--- src/rtl/fin_data_demux.sv ---
// Serial-to-parallel demux: collects 11 signed words from a valid/ready stream
// into per-channel registers Dout0..Dout10, then pulses done for one cycle.
module fin_data_demux #(
    parameter int DATA_WIDTH = 8,
    parameter int NUM_CH     = 11
) (
    input  logic                         Clk,
    input  logic                         Reset_n,
    input  logic                         start,
    input  logic                         din_valid,
    input  logic signed [DATA_WIDTH-1:0] din,
    output logic                         din_ready,
    output logic [3:0]                   select,
    output logic signed [DATA_WIDTH-1:0] Dout0,
    output logic signed [DATA_WIDTH-1:0] Dout1,
    output logic signed [DATA_WIDTH-1:0] Dout2,
    output logic signed [DATA_WIDTH-1:0] Dout3,
    output logic signed [DATA_WIDTH-1:0] Dout4,
    output logic signed [DATA_WIDTH-1:0] Dout5,
    output logic signed [DATA_WIDTH-1:0] Dout6,
    output logic signed [DATA_WIDTH-1:0] Dout7,
    output logic signed [DATA_WIDTH-1:0] Dout8,
    output logic signed [DATA_WIDTH-1:0] Dout9,
    output logic signed [DATA_WIDTH-1:0] Dout10,
    output logic                         busy,
    output logic                         done
);

    localparam logic [3:0] LAST_SEL = 4'(NUM_CH - 1);

    typedef enum logic [1:0] {
        ST_IDLE    = 2'd0,
        ST_COLLECT = 2'd1,
        ST_DONE    = 2'd2
    } state_t;

    state_t                  state_q, state_d;
    logic [3:0]              select_q, select_d;
    logic [DATA_WIDTH-1:0]   dout_q [NUM_CH];
    logic [DATA_WIDTH-1:0]   dout_d [NUM_CH];
    logic                    transfer;

    always_comb begin
        state_d  = state_q;
        select_d = select_q;
        transfer = 1'b0;
        case (state_q)
            ST_IDLE: begin
                select_d = '0;
                if (start) begin
                    state_d = ST_COLLECT;
                end
            end
            ST_COLLECT: begin
                if (din_valid) begin
                    transfer = 1'b1;
                    if (select_q == LAST_SEL) begin
                        select_d = '0;
                        state_d  = ST_DONE;
                    end else begin
                        select_d = select_q + 4'd1;
                    end
                end
            end
            ST_DONE: begin
                state_d = ST_IDLE;
            end
            default: begin
                state_d  = ST_IDLE;
                select_d = '0;
            end
        endcase
    end

    // Only the channel addressed by select captures din on a transfer.
    for (genvar gi = 0; gi < NUM_CH; gi++) begin : g_chan
        assign dout_d[gi] = (transfer && (select_q == 4'(gi))) ? din : dout_q[gi];
    end

    always_ff @(posedge Clk) begin
        if (!Reset_n) begin
            state_q  <= ST_IDLE;
            select_q <= '0;
            for (int i = 0; i < NUM_CH; i++) begin
                dout_q[i] <= '0;
            end
        end else begin
            state_q  <= state_d;
            select_q <= select_d;
            for (int i = 0; i < NUM_CH; i++) begin
                dout_q[i] <= dout_d[i];
            end
        end
    end

    // Handshake and status are pure state decodes, so no input reaches an output combinationally.
    assign din_ready = (state_q == ST_COLLECT);
    assign busy      = (state_q != ST_IDLE);
    assign done      = (state_q == ST_DONE);
    assign select    = select_q;

    assign Dout0  = dout_q[0];
    assign Dout1  = dout_q[1];
    assign Dout2  = dout_q[2];
    assign Dout3  = dout_q[3];
    assign Dout4  = dout_q[4];
    assign Dout5  = dout_q[5];
    assign Dout6  = dout_q[6];
    assign Dout7  = dout_q[7];
    assign Dout8  = dout_q[8];
    assign Dout9  = dout_q[9];
    assign Dout10 = dout_q[10];

endmodule

--- config.mk ---
export PLATFORM = ihp-sg13g2
export DESIGN_NAME = fin_data_demux
export DESIGN_NICKNAME = d
export VERILOG_FILES = /design/src/rtl/fin_data_demux.sv
export SDC_FILE = /design/constraint.sdc
export NUM_CORES = 1
export LEC_CHECK = 0
export ABC_AREA = 0
export BUFFER_PORTS_ARGS = -buffer_cell sg13g2_buf_2
export CORE_ASPECT_RATIO = 0.8
export CORE_MARGIN = 25
export CORE_UTILIZATION = 40
export CTS_BUF_LIST = sg13g2_buf_4
export CTS_CLUSTER_DIAMETER = 150
export CTS_CLUSTER_SIZE = 5
export DETAILED_ROUTE_END_ITERATION = 6
export PLACE_DENSITY_LB_ADDON = 0.25
export SYNTH_ARGS = -nofsm -noshare
export SYNTH_HDL_FRONTEND = slang
export SYNTH_SLANG_ARGS = --single-unit
--- constraint.sdc ---
create_clock -name Clk -period 1.6 [get_ports Clk]
set_input_delay 0.32 -clock Clk [delete_from_list [all_inputs] [get_ports Clk]]
set_output_delay 0.32 -clock Clk [all_outputs]
set_load 0.05 [all_outputs]
==> impl_metrics.yaml, run 1 <==
outcome:
  outcome: "finished with violations"
  violations: "fanout limit"
pwr:
  powerDensity_nw_per_um2: 455
  p_leak_nw: 566
  peakVddDrop_uv: 7480
place:
  dpl.cell_count: 608
  dp_hpwl_mm: 13.7
  io_buffers: 106
  gp_congestion: 0.509
synth:
  ys_ff_latch: 94
  yosys_warnings: 2
  syn_avg_cell_area_um2: 18.8
  ys_seq_area_share_pct: 61.9
  synth_common_cells: "dfrbpq_1 (94), o21ai_1 (63), nand3_1 (57), nand2_1 (45), nand2b_1 (36)"
  synth.distinct_cells: 26
  synth_most_common_cell: "dfrbpq_1"
  yosys_most_used_dff: "dfrbpq_1"
  syn_area_um2: 7430
  synthTopCellsByArea: "dfrbpq_1 (62%), o21ai_1 (7.7%), nand3_1 (7.0%)"
  netlist.area_leader.share_pct: 61.9
  yosysTopAreaCell: "dfrbpq_1"
  syn_inst: 396
layout:
  instances_no_fill: 627
  post_route_cells_drive_above_1_share_pct: 20.9
  fin_nets: 639
  area_growth_pct: 25.3
  n_antenna_cell: 0
sta:
  finalSetupViolations: 0
  rsz0062_at_grt: "no"
  slew_violations: 0
  hold_viol_final: 0
  fmax_mhz: 730
  fin_crit_ns: 1.37
  skew_ns: 0.00882
  tightest_slew_ns: 0.424
  setup_tns_ns: 0
  drv_fanout: 1
  max_slew_margin_pct: 83.1
  min_period_over_period_pct: 85.7
grt:
  overflow: 0
  grt_pass1_wl_mm: 25.7
  use_metal2_pct: 16.7
  grt_pass1_vias: 3469
  grt_busiest_layer: "Metal2"
  grt.metal4_usage_pct: 0
  antenna_found_initial: 0
  grt_max_degree: 17
  grt_usage_pct: 6.76
  metal3_usage_pct: 11.0
drt:
  dr.pass1.iters: 4
  initialDrtViolationCount: 131
  vias_per_cell: 5.41
  drtAntennaViolNets: 0
  routedWlPerCell_um: 27.4
  drcViolationCount: 0
  routed_wl_mm: 17.2
  vias: 3390
floorplan:
  die_w_um: 202
  dieArea_um2: 34800
  fp.dieH_um: 172
  initial_core_util_pct: 41.8
  rows: 31
  ioPinCount: 107
  fp.coreArea_um2: 17800
  n_tap_cell: 0
clocking:
  cts_buffers: 17
  clk_pin_slew_worst_paths_ns: 0.05
  cts_hold_buf: 0
  cts_buffer_depth: 2
  clock_sinks: 94
  post-cts-setup-buffers: 0
  insertion_delay_ns: 0.30
  htreeDepth: 4
  cts_tree: "built"
  clockRootBuffer: "buf_4"
  cts-resized-gates: 0
min_path:
  min_from: "din[2]"
  hp-class: "in2reg"
setup_path:
  slowest_delay_ns: 0.28
  crit_path_end_kind: "output port"
  cp_slowest_cell: "nor2b_1"
  cp.arrival_ns: 1.05
  critPathMaxFanout: 7
  cp.required_ns: 1.28
  startpoint: "state_q[1]"
  worstSetupPathType: "reg2out"
  cp-start-kind: "register"
  path_cells: "nor2b_1, buf_2"
  r2r_start: "state_q[1]"
job:
  maxCapViolCount: 0
[worst max-delay path: cells and delay by family, from the launching register on]
| kind | cells | cell delay [ns] |
|---|---|---|
| buffers and inverters | 1 | 0.22 |
| DFF | 1 | 0.25 |
| and+or+nand+nor | 1 | 0.28 |
[metal layers]
metal,part of all wire [%],routed length [µm]
Metal5,0,0
Metal4,0.68,117
Metal3,45,7770
Metal2,54,9290
[cell type report]
cell class,count,area (µm²)
inverters,2,10.9
multi-input cells,267,2440
fillers,1031,8460
repair buffers,151,1320
tie cells,94,682
flip-flops and latches,94,4600
clock buffers,17,247
clock inverters,2,10.9
[path summary, 6_finish.rpt]
| path | endpoint | slack (ns) | depth (start not counted) |
|---|---|---|---|
| worst max-delay path | done | 0.23 | 2 |
| worst max register to register | dout_q[3][6] | 0.30 | 5 |
| worst min register to register | dout_q[0][9] | 0.29 | 2 |
| worst min-delay path | dout_q[2][2] | 0.23 | 3 |
[where the power goes]
part | internal (W) | total [W] | switching [W]
registers | 0.00318 | 0.00319 | 0.00000554
logic | 0.0000328 | 0.000164 | 0.000131
clock network | 0.000392 | 0.000891 | 0.000499
[layout by cell type (no fill, tap or decap), types with 3 or more instances in the layout]
master and instances:
buf_2 107, dfrbpq_1 94, tiehi 94, o21ai_1 63
nand3_1 57, nand2_1 45, buf_1 42, nand2b_1 36
a21oi_1 35, buf_4 17, or3_1 7, nor2b_1 5
inv_1 4, nor4_2 4, or2_1 3
[cell families (layout without fill, tap and decap cells)]
kind of cell | count (synthesis) | in the layout | share of synthesized area (%)
buffers and inverters | 34 | 172 | 5.15
DFF | 94 | 94 | 61.9
xor gates and xnor gates | 2 | 2 | 0.391
AOI/OAI and AO/OA | 99 | 99 | 12.1
and+or+nand+nor | 166 | 166 | 20.3
other | 1 | 94 | 0.0976
[registers in the layout (all words and copies together) (netlist names)]
signal,flops
dout_q,88
select,4
state_q,2
[per-stage QoR]
step	power (W)	hold WS (ns)	util (%)	setup slack [ns]	area, µm²
after floorplan	0.00333	0.290	-	0.365	8110
after global placement	0.00339	0.276	51.0	0.240	9060
after detailed placement	0.00339	0.280	51.0	0.224	9060
after CTS	0.00427	0.205	52.4	0.193	9320
after global routing	0.00439	0.198	52.4	0.116	9320
final	0.00424	0.225	52.4	0.229	9320
Note: power is estimated with default switching activity, not from simulation.
==> run 2: changes to the inputs <==
--- a/config.mk
+++ b/config.mk
@@ -7,6 +7,8 @@
 export LEC_CHECK = 0
 export ABC_AREA = 0
 export BUFFER_PORTS_ARGS = -buffer_cell sg13g2_buf_2
+export CELL_PAD_IN_SITES_DETAIL_PLACEMENT = 1
+export CELL_PAD_IN_SITES_GLOBAL_PLACEMENT = 1
 export CORE_ASPECT_RATIO = 0.8
 export CORE_MARGIN = 25
 export CORE_UTILIZATION = 40
==> impl_metrics.yaml, run 2 (same netlist as run 1, synthesis figures left out) <==
outcome:
  outcome: "finished with violations"
  violations: "fanout limit"
setup_path:
  cp_slowest_cell: "nor2b_1"
  cp.arrival_ns: 1.06
  slowest_delay_ns: 0.28
  crit_path_end_kind: "output port"
  critPathMaxFanout: 7
  cp-start-kind: "register"
  path_cells: "nor2b_1, buf_2"
  cp.required_ns: 1.28
  worstSetupPathType: "reg2out"
floorplan:
  initial_core_util_pct: 41.8
  die_w_um: 202
  dieArea_um2: 34800
  rows: 31
  n_tap_cell: 0
  ioPinCount: 107
  fp.coreArea_um2: 17800
  fp.dieH_um: 172
pwr:
  intPower_w: 0.00360
  power.switching_w: 0.000651
  p_leak_nw: 514
  power_frac_comb_pct: 3.9
  switching_share_pct: 15.3
  powerDensity_nw_per_um2: 458
  peakVddDrop_uv: 8930
  clkPwrFrac_pct: 21.3
  pwr-share-seq_pct: 74.9
  report.power.total_w: 0.00426
sta:
  hold_viol_final: 0
  max_slew_margin_pct: 85.4
  drv_fanout: 1
  fin_crit_ns: 1.38
  tightest_slew_ns: 0.365
  finalSetupViolations: 0
  timing.hold.ws_ns: 0.228
  finalWorstSetupSlack_ns: 0.220
  skew_ns: 0.00680
  slew_violations: 0
  rsz0062_at_grt: "no"
  setup_tns_ns: 0
  min_period_over_period_pct: 86.2
  fmax_mhz: 725
layout:
  multi_input_area_um2: 2440
  final_common_cell: "buf_2"
  n_antenna_cell: 0
  fillers: 1205
  fin_nets: 637
  area_growth_pct: 25.0
  top_register: "dout_q"
  largest_reg_flops: 88
  post-route-cell-area_um2: 9290
  register_area_um2: 4600
  post_route_cells_drive_above_1_share_pct: 21.1
  final_cell_mix: "buf_2 (109), dfrbpq_1 (94), tiehi (94)"
clocking:
  clk_pin_slew_worst_paths_ns: 0.05
  insertion_delay_ns: 0.30
  cts_tree: "built"
  cts_hold_buf: 0
  cts_buffer_depth: 2
  clockRootBuffer: "buf_4"
  post-cts-setup-buffers: 0
  cts-resized-gates: 0
  clock_sinks: 94
  cts_buffers: 17
  htreeDepth: 4
drt:
  initialDrtViolationCount: 177
  routedWlPerCell_um: 29.1
  drcViolationCount: 0
  routed_wl_mm: 18.2
  dr.pass1.iters: 4
  vias: 3409
  drtAntennaViolNets: 0
  vias_per_cell: 5.45
place:
  dpl_cell_area_um2: 9030
  gp_congestion: 0.505
  post-place-ws_ns: 0.177
  io_buffers: 106
  dp_hpwl_mm: 14.5
grt:
  grt_usage_pct: 7.15
  grt_pass1_vias: 3720
  antenna_found_initial: 0
  overflow: 0
  grt_pass1_wl_mm: 27.7
  grt_max_degree: 17
job:
  maxCapViolCount: 0
min_path:
  hp-class: "in2reg"
-- run 2: changes by cell type in the layout (fill, tap and decap cells not counted), sizes merged --
cell,before,now
buf,168,166
-- run 2: worst paths after layout --
check | from | end | slack, ns | cells after the start
max | state_q[0] | din_ready | 0.22 | 2
min | din[3] | dout_q[2][3] | 0.23 | 3
max reg2reg | state_q[1] | dout_q[3][0] | 0.27 | 5
min reg2reg | dout_q[4][0] | dout_q[4][0] | 0.29 | 2
-- run 2: cell type report --
class,instances,share of cell area (%)
clock buffer,17,2.66
clock inverter,2,0.117
inverter,2,0.117
multi-input combinational,267,26.3
sequential,94,49.6
tie,94,7.34
timing repair buffer,149,13.9
-- run 2: power groups by stage --
stage                     logic (W)  clock network (W)  registers, W
after floorplan           0.0000827                  0       0.00325
after global placement     0.000159                  0       0.00323
after detailed placement   0.000160                  0       0.00323
after CTS                  0.000161           0.000932       0.00319
after global routing       0.000184            0.00102       0.00318
final                      0.000164           0.000905       0.00319
-- run 2: worst max-delay path: cells and delay by family, from the launching register on --
kind,cells,cell delay (ns)
buf+inv,1,0.22
flops,1,0.26
simple gates,1,0.28
-- run 2: per-layer routing --
| layer | vias to the layer above | GRT usage [%] | wire length, µm |
|---|---|---|---|
| Metal1 | 1798 | - | - |
| Metal2 | 1587 | 17.5 | 9820 |
| Metal3 | 24 | 11.8 | 8310 |
| Metal4 | 0 | 0 | 41 |
| Metal5 | - | 0 | 0 |
-- run 2: metrics by stage --
| stage | utilization [%] | cells |
|---|---|---|
| CTS | 52.3 | 625 |
| finish | 52.3 | 625 |
| detailed placement | 50.8 | 606 |
| floorplan | - | 489 |
| global route | 52.3 | 625 |
| global placement | 50.8 | 606 |
==> run 3: changes to the inputs <==
--- a/config.mk
+++ b/config.mk
@@ -17,6 +17,7 @@
 export CTS_CLUSTER_SIZE = 5
 export DETAILED_ROUTE_END_ITERATION = 6
 export PLACE_DENSITY_LB_ADDON = 0.25
+export RECOVER_POWER = 50
 export SYNTH_ARGS = -nofsm -noshare
 export SYNTH_HDL_FRONTEND = slang
 export SYNTH_SLANG_ARGS = --single-unit
==> impl_metrics.yaml, run 3 (same netlist as run 1, synthesis figures left out) <==
sta:
  hold_viol_final: 0
  drv_fanout: 1
  setup_tns_ns: 0
  max_slew_margin_pct: 86.0
  rsz0062_at_grt: "no"
  skew_ns: 0.00685
  fin_crit_ns: 1.38
  fmax_mhz: 723
  slew_violations: 0
  min_period_over_period_pct: 86.4
  tightest_slew_ns: 0.350
  finalSetupViolations: 0
pwr:
  report.power.total_w: 0.00425
  p_leak_nw: 515
  pwr-share-seq_pct: 75.0
  power.switching_w: 0.000648
  clkPwrFrac_pct: 21.3
  peakVddDrop_uv: 8760
  power_frac_comb_pct: 3.8
  intPower_w: 0.00360
  switching_share_pct: 15.2
  powerDensity_nw_per_um2: 466
outcome:
  outcome: "finished with violations"
  violations: "fanout limit"
floorplan:
  dieArea_um2: 34800
  rows: 31
  fp.coreArea_um2: 17800
  n_tap_cell: 0
  die_w_um: 202
  fp.dieH_um: 172
  initial_core_util_pct: 41.8
  ioPinCount: 107
clocking:
  cts_buffer_depth: 2
  cts_tree: "built"
  clockRootBuffer: "buf_4"
  post-cts-setup-buffers: 0
  cts_buffers: 17
  insertion_delay_ns: 0.30
  clock_sinks: 94
  cts_hold_buf: 0
  htreeDepth: 4
  cts-resized-gates: 0
  clk_pin_slew_worst_paths_ns: 0.05
grt:
  grt_max_degree: 17
  antenna_found_initial: 0
  overflow: 0
  grt_pass1_wl_mm: 27.7
  grt_usage_pct: 7.15
  grt_pass1_vias: 3720
drt:
  dr.pass1.iters: 4
  wl_metal4_um: 80
  routed_wl_mm: 18.1
  drt-metal2-wl_mm: 9.70
  wl_metal3_mm: 8.34
  vias_per_cell: 5.47
  drcViolationCount: 0
  initialDrtViolationCount: 157
  vias: 3420
  drtAntennaViolNets: 0
  routedWlPerCell_um: 29.0
setup_path:
  cp.arrival_ns: 1.06
  worstSetupPathType: "reg2out"
  r2r.worst_path.cells: 5
  critPathMaxFanout: 7
  r2r_start: "state_q[1]"
  r2r_end: "dout_q[3][0]"
  r2r_slack_ns: 0.28
  cp-start-kind: "register"
  cp.required_ns: 1.28
  crit_path_end_kind: "output port"
layout:
  final_util_pct: 51.4
  post-route-cell-area_um2: 9130
  fillers: 1232
  area_growth_pct: 22.8
  top_register: "dout_q"
  register_area_um2: 4600
  multi_input_area_um2: 2440
  instances_no_fill: 625
  largest_reg_flops: 88
  fin_nets: 637
  final_cell_mix: "buf_1 (127), dfrbpq_1 (94), tiehi (94)"
  post_route_cells_drive_above_1_share_pct: 7.04
  final_common_cell: "buf_1"
  n_antenna_cell: 0
min_path:
  min_from: "din[4]"
  hold_depth: 3
  hp-class: "in2reg"
  whs_endpoint: "dout_q[2][12]"
place:
  dpl.cell_count: 606
  dp_hpwl_mm: 14.5
  gp_congestion: 0.505
  io_buffers: 106
  dpl_cell_area_um2: 9030
job:
  maxCapViolCount: 0
==> run 3: changes by cell type in the layout (fill, tap and decap cells not counted) <==
cell | before | now
buf_2 | 109 | 21
buf_1 | 39 | 127
==> run 3: how the worst max path moves through the flow <==
| stage | start | to | slack (ns) |
|---|---|---|---|
| floorplan | select[2] | dout_q[3][14] | 0.36 |
| global placement | din_valid | dout_q[5][2] | 0.26 |
| detailed placement | din_valid | dout_q[5][0] | 0.18 |
| CTS | state_q[0] | din_ready | 0.20 |
| global route | state_q[0] | din_ready | 0.09 |
| finish | state_q[0] | din_ready | 0.22 |
==> run 3: area by class of cell <==
| class | instances | share of cell area, % |
|---|---|---|
| clock buffer | 17 | 2.70 |
| tie | 94 | 7.47 |
| sequential | 94 | 50.4 |
| clock inverter | 2 | 0.119 |
| timing repair buffer | 149 | 12.4 |
| inverter | 2 | 0.119 |
| multi-input combinational | 267 | 26.7 |
==> run 3: critical path, cell delays in order, from the launching register on <==
cell      delay (ns)
dfrbpq_1        0.27
nor2b_1         0.28
buf_2           0.22
==> run 3: metrics by stage <==
step,setup slack [ns],hold slack (ns)
final,0.217,0.229
after global routing,0.0930,0.186
after CTS,0.197,0.214
after detailed placement,0.177,0.281
after global placement,0.256,0.275
after floorplan,0.365,0.290
==> run 3: power groups by stage <==
stage	Sequential (W)	Clock, W	Combinational, W
after floorplan	0.00325	0	0.0000827
after global placement	0.00323	0	0.000159
after detailed placement	0.00323	0	0.000160
after CTS	0.00319	0.000932	0.000161
after global routing	0.00318	0.00102	0.000182
final	0.00319	0.000903	0.000161
==> run 3: per-layer routing <==
metal | part of all wire [%] | track usage (%)
Metal2 | 54 | 17.5
Metal3 | 46 | 11.8
Metal4 | 0.44 | 0
Metal5 | 0 | 0
